## config.mk

```make
export PLATFORM = ihp-sg13g2
export DESIGN_NAME = reg_write_queue_flat
export DESIGN_NICKNAME = d
export VERILOG_FILES = /design/src/rtl/reg_write_queue_if.sv /design/src/rtl/reg_write_queue.sv /design/src/flat_wrapper.sv
export SDC_FILE = /design/constraint.sdc
export NUM_CORES = 1
export LEC_CHECK = 0
export BUFFER_PORTS_ARGS = -buffer_cell sg13g2_buf_1
export CORE_MARGIN = 22
export CORE_UTILIZATION = 56
export DETAILED_ROUTE_END_ITERATION = 6
export PLACE_DENSITY = 0.85
export SLEW_MARGIN = 20
export SYNTH_ARGS = -nofsm -noshare
export SYNTH_HDL_FRONTEND = slang
export SYNTH_SLANG_ARGS = --single-unit
```

## constraint.sdc

```tcl
create_clock -name clk -period 1.4 [get_ports clk]
set_input_delay 0.28 -clock clk [delete_from_list [all_inputs] [get_ports clk]]
set_output_delay 0.28 -clock clk [all_outputs]
set_load 0.01 [all_outputs]
```

## src/rtl/reg_write_queue_if.sv

```systemverilog
// Handshake and status bundle between a producer and the register write queue.
// master: producer/drain-control side; slave: the queue itself.
// The parameters must match the ones given to reg_write_queue.
interface reg_write_queue_if #(
    parameter int DATA_WIDTH = 8,
    parameter int DEPTH      = 4
);
    // producer side
    logic                    in_valid;
    logic [DATA_WIDTH-1:0]   in_data;
    logic                    in_ready;

    // downstream register side
    logic                    drain_en;
    logic                    write_enable;
    logic [DATA_WIDTH-1:0]   write_port_1;

    // status
    logic                    full;
    logic                    empty;
    logic [$clog2(DEPTH):0]  count;
    logic                    clr_overflow;
    logic                    overflow;

    modport master (
        output in_valid, in_data, drain_en, clr_overflow,
        input  in_ready, write_enable, write_port_1, full, empty, count, overflow
    );

    modport slave (
        input  in_valid, in_data, drain_en, clr_overflow,
        output in_ready, write_enable, write_port_1, full, empty, count, overflow
    );
endinterface

```

## src/rtl/reg_write_queue.sv

```systemverilog
// Purpose: FIFO of words waiting to be written into a downstream register; optional sticky overflow flag (WRQ_OVERFLOW_FLAG_EN).
// Latency: a word pushed at edge N is presented on write_port_1 from cycle N+1; no same-cycle bypass.
// Backpressure: in_ready = !full; words offered while full are dropped; popping only when drain_en and not empty.
module reg_write_queue #(
    parameter int DATA_WIDTH = 8,
    parameter int DEPTH      = 4
) (
    input  logic           clk,
    input  logic           reset,
    reg_write_queue_if.slave q
);

    localparam int PTR_W = $clog2(DEPTH);
    localparam int CNT_W = PTR_W + 1;
    localparam logic [CNT_W-1:0] CNT_FULL = CNT_W'(DEPTH);

    // Parameter legality is checked at elaboration so bad builds stop early.
    if (DATA_WIDTH < 8 || DATA_WIDTH > 32) begin : g_bad_width
        $error("reg_write_queue: DATA_WIDTH must be in 8..32");
    end
    if (DEPTH < 2 || DEPTH > 16 || (DEPTH & (DEPTH - 1)) != 0) begin : g_bad_depth
        $error("reg_write_queue: DEPTH must be a power of two in 2..16");
    end

    logic [DATA_WIDTH-1:0] mem [DEPTH];
    logic [PTR_W-1:0]      wr_ptr;
    logic [PTR_W-1:0]      rd_ptr;
    logic [CNT_W-1:0]      cnt;

    logic                  full_int;
    logic                  empty_int;
    logic                  push;
    logic                  pop;

    // Flags come straight from the registered count.
    assign full_int  = (cnt == CNT_FULL);
    assign empty_int = (cnt == '0);

    // A full queue refuses the word; an empty queue ignores drain_en.
    assign push = q.in_valid && !full_int;
    assign pop  = q.drain_en && !empty_int;

    assign q.in_ready     = !full_int;
    assign q.write_enable = pop;
    assign q.full         = full_int;
    assign q.empty        = empty_int;
    assign q.count        = cnt;
    // Drive zero when empty so the downstream bus never shows stale data.
    assign q.write_port_1 = empty_int ? '0 : mem[rd_ptr];

    // Storage write; contents are don't-care until a push lands, so no reset.
    always_ff @(posedge clk) begin
        if (push) begin
            mem[wr_ptr] <= q.in_data;
        end
    end

    // Pointers wrap naturally since DEPTH is a power of two.
    always_ff @(posedge clk or posedge reset) begin
        if (reset) begin
            wr_ptr <= '0;
            rd_ptr <= '0;
        end else begin
            if (push) wr_ptr <= wr_ptr + 1'b1;
            if (pop)  rd_ptr <= rd_ptr + 1'b1;
        end
    end

    // Occupancy: simultaneous push and pop leaves it unchanged.
    always_ff @(posedge clk or posedge reset) begin
        if (reset) begin
            cnt <= '0;
        end else begin
            case ({push, pop})
                2'b10:   cnt <= cnt + 1'b1;
                2'b01:   cnt <= cnt - 1'b1;
                default: cnt <= cnt;
            endcase
        end
    end

`ifdef WRQ_OVERFLOW_FLAG_EN
    logic overflow_q;

    // Sticky overflow: a rejected offer sets it, clear only wins when no new overflow.
    always_ff @(posedge clk or posedge reset) begin
        if (reset) begin
            overflow_q <= 1'b0;
        end else if (q.in_valid && full_int) begin
            overflow_q <= 1'b1;
        end else if (q.clr_overflow) begin
            overflow_q <= 1'b0;
        end
    end

    assign q.overflow = overflow_q;
`else
    // Feature compiled out: the clear input is accepted but has no effect.
    logic unused_clr_overflow;
    assign unused_clr_overflow = q.clr_overflow;
    assign q.overflow          = 1'b0;
`endif

endmodule

```

## src/flat_wrapper.sv

```systemverilog
// flat-port wrapper written by rule: the top's interface ports become plain ports
module reg_write_queue_flat 
#(
    parameter int DATA_WIDTH = 8,
    parameter int DEPTH      = 4
)
  (clk, reset, q_in_valid, q_in_data, q_drain_en, q_clr_overflow, q_in_ready, q_write_enable, q_write_port_1, q_full, q_empty, q_count, q_overflow);
  reg_write_queue_if #(.DATA_WIDTH(DATA_WIDTH), .DEPTH(DEPTH)) q_i ();
  input  logic clk;
  input  logic reset;
  input wire logic [$bits(q_i.in_valid)-1:0] q_in_valid;
  input wire logic [$bits(q_i.in_data)-1:0] q_in_data;
  input wire logic [$bits(q_i.drain_en)-1:0] q_drain_en;
  input wire logic [$bits(q_i.clr_overflow)-1:0] q_clr_overflow;
  output wire logic [$bits(q_i.in_ready)-1:0] q_in_ready;
  output wire logic [$bits(q_i.write_enable)-1:0] q_write_enable;
  output wire logic [$bits(q_i.write_port_1)-1:0] q_write_port_1;
  output wire logic [$bits(q_i.full)-1:0] q_full;
  output wire logic [$bits(q_i.empty)-1:0] q_empty;
  output wire logic [$bits(q_i.count)-1:0] q_count;
  output wire logic [$bits(q_i.overflow)-1:0] q_overflow;
  assign q_i.in_valid = q_in_valid;
  assign q_i.in_data = q_in_data;
  assign q_i.drain_en = q_drain_en;
  assign q_i.clr_overflow = q_clr_overflow;
  assign q_in_ready = q_i.in_ready;
  assign q_write_enable = q_i.write_enable;
  assign q_write_port_1 = q_i.write_port_1;
  assign q_full = q_i.full;
  assign q_empty = q_i.empty;
  assign q_count = q_i.count;
  assign q_overflow = q_i.overflow;
  reg_write_queue #(.DATA_WIDTH(DATA_WIDTH), .DEPTH(DEPTH)) u_core (.clk(clk), .reset(reset), .q(q_i));
endmodule
```

==> results of run 1 <==
state kept, by name, indices dropped and copies added (netlist names):
signal and flops:
u_core.wr_ptr 2, u_core.mem 32, u_core.rd_ptr 2, u_core.q.count 3
cells by family (layout without fill, tap and decap cells):
logic type / count (synthesis) / in the layout / share of synthesized area (%)
AOI/OAI and AO/OA: 8 / 8 / 2.409
buffers and inverters: 10 / 53 / 3.747
muxes: 41 / 41 / 26.66
and+or+nand+nor: 29 / 29 / 8.672
other: 2 / 33 / 0.4283
DFF: 39 / 39 / 56.37
xor gates and xnor gates: 4 / 4 / 1.713
power by group through the flow:
stage	combinational, mW	clock, mW	sequential, mW
final	1.51	0.473	2.52
after global routing	1.64	0.519	2.56
after CTS	1.53	0.482	2.52
after detailed placement	1.51	0	2.54
after global placement	1.46	0	2.51
after floorplan	1.20	0	2.45
layout make-up:
type	count	area (um^2)
multi-input cells	82	1337
repair buffers	40	328.4
tie cells	33	239.5
inverters	3	16.33
clock inverters	1	5.443
clock buffers	9	130.6
fillers	267	1872
flip-flops and latches	39	1912
path summary, 6_finish.rpt:
| path | from | endpoint | slack (ns) | cells past startpoint |
|---|---|---|---|---|
| max | u_core.rd_ptr[0] | q_write_port_1[0] | 0.10 | 4 |
| min | q_in_data[1] | u_core.mem[3][1] | 0.29 | 2 |
| max reg2reg | u_core.q.count[0] | u_core.mem[1][3] | 0.35 | 5 |
| min reg2reg | u_core.mem[2][6] | u_core.mem[2][6] | 0.32 | 1 |
| max in group asynchronous | reset | u_core.rd_ptr[1] | 0.95 | 2 |
| min in group asynchronous | reset | u_core.rd_ptr[0] | 0.43 | 2 |
cells in the final DEF (no fill, tap or decap), drive strengths merged, types with 2 or more instances in the layout:
cell type,n
buf,49
dfrbpq,39
mux2,33
tiehi,32
nor2b,12
mux4,8
nor3,5
inv,4
o21ai,3
xnor2,3
a21oi,3
nand2b,3
nand2,2
nor2,2
nand4,2
per-stage QoR:
stage                     setup WS, ns  instances  hold slack, ns
final                           0.1022        207          0.2902
after detailed placement    -0.0009249        193          0.3103
after CTS                     0.005219        206          0.2805
after global placement         0.01337        193          0.3040
after global routing           0.01596        207          0.2805
after floorplan                 0.2653        164          0.2910
worst max-delay path, delay by kind of cell, from the launching register on:
family	cells	cell delay (ns)
buf+inv	2	0.22
simple gates	1	0.08
mux	1	0.21
flops	1	0.28
timing repair:
| action | 4_1_cts | 5_1_grt |
|---|---|---|
| pin swaps | 2 | 1 |
| setup endpoints to repair | 13 | 14 |
| resized for setup | 1 | 1 |
| setup buffers | 3 | 1 |
routing by layer:
layer,part of all wire (%),track usage (%)
Metal5,0,0
Metal4,2.1,0
Metal2,57,14.90
Metal3,41,8.071
==> flow_summary.yaml, run 1 <==
run_status:
  status: "completed"
clock_tree:
  cts_root_buf: "buf_4"
  ctsHoldBuffers: 0
  cts_tree: "built"
  cts_buffers: 9
  clock_sinks: 39
  htree_levels: 3
  insertion_delay_ns: 0.22
  path_clk_slew_ns: 0.04
  cts_buffer_depth: 2
detailed_routing:
  drt_pass1_iterations: 4
  drc: 0
  totalWireLength_mm: 5.465
  viasPerCell: 5.662
  dr_wl_metal4_um: 114
  ant_nets: 0
  wl_metal3_mm: 2.226
  first_iter_violations: 48
  vias: 1172
  post_drt_wl_per_cell_um: 26.40
  wl_metal2_mm: 3.125
power:
  p_int_mw: 3.443
  peakVddDrop_uv: 6882
  swShare_pct: 23.61
  powerDensity_nw_per_um2: 1135
  seqPwrFrac_pct: 55.9
  p_comb_share_pct: 33.6
  leakage_nw: 141.0
  p_sw_mw: 1.064
  finalPower_mw: 4.507
  clkPwrFrac_pct: 10.5
global_routing:
  grt_pass1_wl_mm: 8.294
  grt_pass1_vias: 1242
  antenna_found_initial: 0
  grt_max_degree: 9
  track_usage_pct: 5.519
  grt-ovfl-total: 0
floorplanning:
  core_um2: 5842
  num_rows: 20
  ioPinCount: 29
  die_height_um: 121.8
  die_x_um: 121.8
  start_util_pct: 58.01
  n_tap_cell: 0
  fp.dieArea_um2: 14830
timing:
  fin_crit_sh_pct: 92.70
  hold_violations: 0
  fmax_mhz: 770.5
  slew_headroom_pct: 89.32
  drv_slew: 0
  drv_fanout: 0
  setup_violations: 0
  rsz0062_at_grt: "false"
  tightest_slew_ns: 0.2677
  min_period_ns: 1.298
  fin_setup_tns_ns: 0
  clock_skew_ns: 0.004710
synthesis:
  synth_most_common_cell: "dfrbpq_1"
  syn_inst: 133
  yosys.area.top_type: "dfrbpq_1"
  syn-mean-instance-area_um2: 25.48
  synthFlopType: "dfrbpq_1"
  synth_top_cell_area_share_pct: 56.37
  synth_area_um2: 3389
  ys_types: 27
  synthTopCellsByArea: "dfrbpq_1 56%, mux2_1 18%, mux4_1 9.0%"
  yosys-top-cells-count: "39 x dfrbpq_1, 33 x mux2_1, 12 x nor2b_1"
  yosysWarningCount: 1
  ys_ff_latch: 39
  ys_seq_area_share_pct: 56.37
final_layout:
  final_area_um2: 3970
  final_util_pct: 67.95
  drive_above_1_share_pct: 10.63
  antenna_cells: 0
  area_delta_synth_final_pct: 17.13
  nets: 221
place:
  dp_hpwl_mm: 4.132
  gp_congestion: 0.4866
  dpl-instance-area_um2: 3787
  io_buffers: 26
setup_path:
  crit_path_start_kind: "register"
  path_cells: "buf_8 -> mux4_1 -> nor2b_1 -> buf_1"
  crit_fanout: 6
  crit_slowest_cell: "dfrbpq_2"
  worstPathArrival_ns: 1.02
  cp-end-kind: "primary output"
  cp.required_ns: 1.12
  slowest_delay_ns: 0.28
  crit_type: "register to primary output"
min_path:
  hp-class: "input port to register"
run:
  drv_cap: 0
Note: power is estimated with default switching activity, not from simulation.
==> run 2, diff against run 1 <==
RECOVER_POWER = 25   (was default)
==> run 2 against run 1 <==
Die area unchanged. Combinational power about the same. Highest routed layer unchanged. Wire length decreased by 0.22%. Global-route usage did not move. Flip-flop and latch count stayed put.
==> flow_summary.yaml, run 2 (synthesized netlist as in run 1, its figures left out) <==
setup_path:
  worstPathArrival_ns: 1.01
  crit_slowest_cell: "dfrbpq_2"
  cp-end-kind: "primary output"
  crit_fanout: 6
  crit_path_start_kind: "register"
  worst-path-buf-inv: 2
  cp.required_ns: 1.12
  path_cells: "buf_8 -> mux4_1 -> nor2b_1 -> buf_1"
  crit_type: "register to primary output"
  slowest_delay_ns: 0.27
  cp_top_family: "flip-flops"
clock_tree:
  insertion_delay_ns: 0.22
  cts_root_buf: "buf_4"
  cts_buffers: 9
  cts_tree: "built"
  htree_levels: 3
  cts_buffer_depth: 2
  clock_sinks: 39
  path_clk_slew_ns: 0.04
global_routing:
  grt_pass1_wl_mm: 8.294
  grt-ovfl-total: 0
  antenna_found_initial: 0
  track_usage_pct: 5.519
  grt_pass1_vias: 1242
  grt_max_degree: 9
power:
  leakage_nw: 141.2
  clkPwrFrac_pct: 10.5
  peakVddDrop_uv: 6870
  powerDensity_nw_per_um2: 1135
  p_int_mw: 3.438
  swShare_pct: 23.57
  finalPower_mw: 4.499
  p_comb_share_pct: 33.5
  seqPwrFrac_pct: 56.0
  p_sw_mw: 1.060
detailed_routing:
  totalWireLength_mm: 5.453
  vias: 1191
  post_drt_wl_per_cell_um: 26.34
  ant_nets: 0
  first_iter_violations: 44
  drt_pass1_iterations: 4
  viasPerCell: 5.754
  drc: 0
final_layout:
  antenna_cells: 0
  regMostFlops: "u_core.mem"
  drive_above_1_share_pct: 10.14
  nets: 221
  final_area_um2: 3963
  largest_reg_flops: 32
  area_delta_synth_final_pct: 16.92
  mostFrequentLayoutCell: "dfrbpq_1"
  final_cell_mix: "38 x dfrbpq_1, 34 x buf_1, 33 x mux2_1"
floorplanning:
  ioPinCount: 29
  n_tap_cell: 0
  num_rows: 20
  start_util_pct: 58.01
  die_x_um: 121.8
  fp.dieArea_um2: 14830
  core_um2: 5842
  die_height_um: 121.8
timing:
  fin_crit_sh_pct: 92.37
  slew_headroom_pct: 88.75
  fin_setup_tns_ns: 0
  hold_violations: 0
  clock_skew_ns: 0.004259
  tightest_slew_ns: 0.2822
  min_period_ns: 1.293
  hold-worst-slack_ns: 0.2918
  drv_fanout: 0
  rsz0062_at_grt: "false"
  setup_violations: 0
  drv_slew: 0
  fmax_mhz: 773.3
place:
  dpl-instance-area_um2: 3787
  io_buffers: 26
  dp_hpwl_mm: 4.132
  gp_congestion: 0.4866
min_path:
  hp-class: "input port to register"
run_status:
  status: "completed"
run:
  drv_cap: 0
run 2: worst paths after layout:
check	start	end	slack [ns]	depth (start not counted)
setup / recovery	u_core.rd_ptr[0]	q_write_port_1[0]	0.11	4
hold / removal	q_in_data[5]	u_core.mem[3][5]	0.29	2
setup reg to reg	u_core.q.count[0]	u_core.mem[2][3]	0.33	6
hold reg to reg	u_core.mem[2][6]	u_core.mem[2][6]	0.32	1
max in group asynchronous	reset	u_core.rd_ptr[1]	0.95	2
min in group asynchronous	reset	u_core.q.count[0]	0.43	2
run 2: through the flow:
step	std cells	setup WS, ns	util (%)
CTS	206	0.005219	67.67
global placement	193	0.01337	64.81
detailed placement	193	-0.0009249	64.81
floorplan	164	0.2653	-
global route	207	0.01596	67.83
finish	207	0.1068	67.83
run 2: what timing repair did:
| item | 4_1_cts | 5_1_grt |
|---|---|---|
| endpoints found under the setup margin | 13 | 14 |
| setup buffers | 3 | 1 |
| pin swaps | 2 | 1 |
| gates cloned | 0 | 0 |
| endpoints found under the hold margin | 0 | 0 |
| hold buffers | 0 | 0 |
| gates resized for setup | 1 | 1 |
run 2: power groups by stage:
| stage | Sequential, mW | Clock, mW | Combinational, mW |
|---|---|---|---|
| 2_1_floorplan | 2.45 | 0 | 1.20 |
| 3_3_place_gp | 2.51 | 0 | 1.46 |
| 3_5_place_dp | 2.54 | 0 | 1.51 |
| 4_1_cts | 2.52 | 0.482 | 1.53 |
| 5_1_grt | 2.56 | 0.519 | 1.64 |
| 6_report | 2.52 | 0.472 | 1.51 |
run 2: routing by layer:
| layer | part of all wire (%) | wire length (um) | GRT usage (%) | up-vias |
|---|---|---|---|---|
| Metal1 | - | - | - | 631 |
| Metal4 | 2.6 | 143 | 0 | 0 |
| Metal2 | 56 | 3065 | 14.90 | 532 |
| Metal3 | 41 | 2244 | 8.071 | 28 |
| Metal5 | 0 | 0 | 0 | - |
run 2: worst register-to-register path, stage delays in order, from the launching register on:
cell	delay (ns)
dfrbpq_1	0.18
nand2b_2	0.11
nor2_1	0.08
inv_1	0.06
nand4_1	0.05
buf_1	0.25
mux2_1	0.23
run 2: area by class of cell:
class                           instances  area (um^2)
Fill cell                             268         1880
Clock inverter                          1        5.443
Clock buffer                            9        130.6
Tie cell                               33        239.5
Sequential cell                        39         1912
Inverter                                3        16.33
Multi-Input combinational cell         82         1337
Timing Repair Buffer                   40        321.1
==> run 3, diff against run 2 <==
--- a/config.mk
+++ b/config.mk
@@ -16,2 +16,3 @@
 export SYNTH_HDL_FRONTEND = slang
 export SYNTH_SLANG_ARGS = --single-unit
+export TNS_END_PERCENT = 1
==> constraint.sdc (replaced) <==
create_clock -name clk -period 1.4 [get_ports clk]
set_input_delay 0.14 -clock clk [delete_from_list [all_inputs] [get_ports clk]]
set_output_delay 0.14 -clock clk [all_outputs]
set_load 0.01 [all_outputs]
==> run 3 against run 2 <==
Clock skew rose by 0.0020 ns. Flip-flop and latch count did not move. Clock-buffer cell count did not move. Sequential share of layout area rose by 0.56 points. Final cell count fell by 2.4%. Cell area fell by 1.2%. Fmax rose by 4.1%. Register-to-register slack got worse by 0.14 ns. Die area did not move. Wire length rose by 0.62%. Non-clock buffer count fell by 5. Critical path depth did not move. Critical path type unchanged. Largest cell class unchanged. Highest routed layer is now Metal5.
==> flow_summary.yaml, run 3 (synthesized netlist as in run 1, its figures left out) <==
run_status:
  status: "completed"
timing:
  tightest_slew_ns: 0.4506
  clock_skew_ns: 0.006248
  drv_slew: 0
  setup_slack_ns: 0.1577
  hold_violations: 0
  min_period_ns: 1.242
  fmax_mhz: 804.9
  fin_crit_sh_pct: 88.74
  setup_violations: 0
  fin_setup_tns_ns: 0
  drv_fanout: 0
  slew_headroom_pct: 82.03
  rsz0062_at_grt: "false"
global_routing:
  grt_pass1_wl_mm: 8.431
  grt-ovfl-total: 0
  antenna_found_initial: 0
  grt_max_degree: 9
  track_usage_pct: 5.569
  grt_pass1_vias: 1216
final_layout:
  mostFrequentLayoutCell: "dfrbpq_1"
  area_delta_synth_final_pct: 15.47
  nets: 216
  antenna_cells: 0
  drive_above_1_share_pct: 8.911
  final_util_pct: 66.99
  regMostFlops: "u_core.mem"
  instances_no_fill: 202
  final_cell_mix: "39 x dfrbpq_1, 33 x mux2_1, 32 x tiehi"
  largest_reg_flops: 32
clock_tree:
  cts_root_buf: "buf_4"
  cts_buffers: 9
  path_clk_slew_ns: 0.04
  cts_tree: "built"
  insertion_delay_ns: 0.23
  clock_sinks: 39
  htree_levels: 3
  ctsHoldBuffers: 0
  cts_buffer_depth: 2
setup_path:
  ff2ff_path_depth: 4
  rrSetupSlack_ns: 0.19
  crit_fanout: 8
  cp-endpoint: "q_write_port_1[1]"
  cp.required_ns: 1.26
  cp-end-kind: "primary output"
  worstSetupStartpoint: "u_core.rd_ptr[0]"
  crit_path_start_kind: "register"
  crit_type: "register to primary output"
  worstPathArrival_ns: 1.10
  regToRegStartpoint: "u_core.q.count[0]"
  rr_endpoint: "u_core.mem[1][2]"
run:
  drv_cap: 0
min_path:
  hp-class: "input port to register"
detailed_routing:
  viasPerCell: 5.713
  vias: 1154
  ant_nets: 0
  drc: 0
  totalWireLength_mm: 5.487
  drt_pass1_iterations: 4
  post_drt_wl_per_cell_um: 27.16
  first_iter_violations: 69
floorplanning:
  start_util_pct: 58.01
  die_x_um: 121.8
  ioPinCount: 29
  n_tap_cell: 0
  die_height_um: 121.8
  core_um2: 5842
  num_rows: 20
  fp.dieArea_um2: 14830
place:
  post-place-ws_ns: 0.009458
  gp_congestion: 0.4907
  place_inst: 190
  dp_hpwl_mm: 4.109
  io_buffers: 26
power:
  leakage_nw: 142.9
  peakVddDrop_uv: 3810
  powerDensity_nw_per_um2: 1141
[run 3: worst min path at each step]
stage	endpoint	from	depth (start not counted)	slack, ns
final	u_core.mem[3][6]	q_in_data[6]	2	0.14
after global routing	u_core.mem[3][6]	q_in_data[6]	2	0.13
after CTS	u_core.mem[0][6]	q_in_data[6]	2	0.14
after detailed placement	u_core.mem[2][7]	u_core.mem[2][7]	1	0.31
after global placement	u_core.wr_ptr[0]	u_core.wr_ptr[0]	1	0.30
after floorplan	u_core.mem[0][0]	q_in_data[0]	1	0.27
[run 3: worst max-delay path, stage by stage, from the launching register on]
cell      delay [ns]
dfrbpq_1        0.25
buf_4           0.20
mux4_1          0.24
nor2b_1         0.07
buf_1           0.11
[run 3: what timing repair did]
action	CTS	global route
gates cloned	0	0
setup buffers	1	1
resized for setup	1	2
pin swaps	1	1
setup endpoints to repair	15	12
[run 3: power breakdown]
group / switching (mW) / internal, mW
sequential: 0.250 / 2.28
clock: 0.241 / 0.237
combinational: 0.564 / 0.898
[run 3: stage by stage]
| step | hold WS [ns] | power (mW) | instance area [um^2] |
|---|---|---|---|
| after global routing | 0.1275 | 4.696 | 3914 |
| after detailed placement | 0.3109 | 4.024 | 3750 |
| after CTS | 0.1410 | 4.515 | 3905 |
| after floorplan | 0.2692 | 3.649 | 3614 |
| after global placement | 0.3038 | 3.949 | 3750 |
| final | 0.1432 | 4.467 | 3914 |
[run 3: layout make-up]
type / instances / area (um^2)
inverter: 3 / 16.33
multi-input combinational: 82 / 1332
timing repair buffer: 35 / 279.4
clock inverter: 1 / 5.443
sequential: 39 / 1911
clock buffer: 9 / 130.6
tie: 33 / 239.5
fill: 275 / 1929
[run 3: per-layer routing]
layer | part of all wire, % | wire, um | global-route usage (%) | vias to the layer above
Metal1 | - | - | - | 619
Metal2 | 57 | 3131 | 15.20 | 510
Metal3 | 40 | 2193 | 8.021 | 23
Metal4 | 2.9 | 161 | 0 | 2
Metal5 | 0.018 | 1 | 0 | -
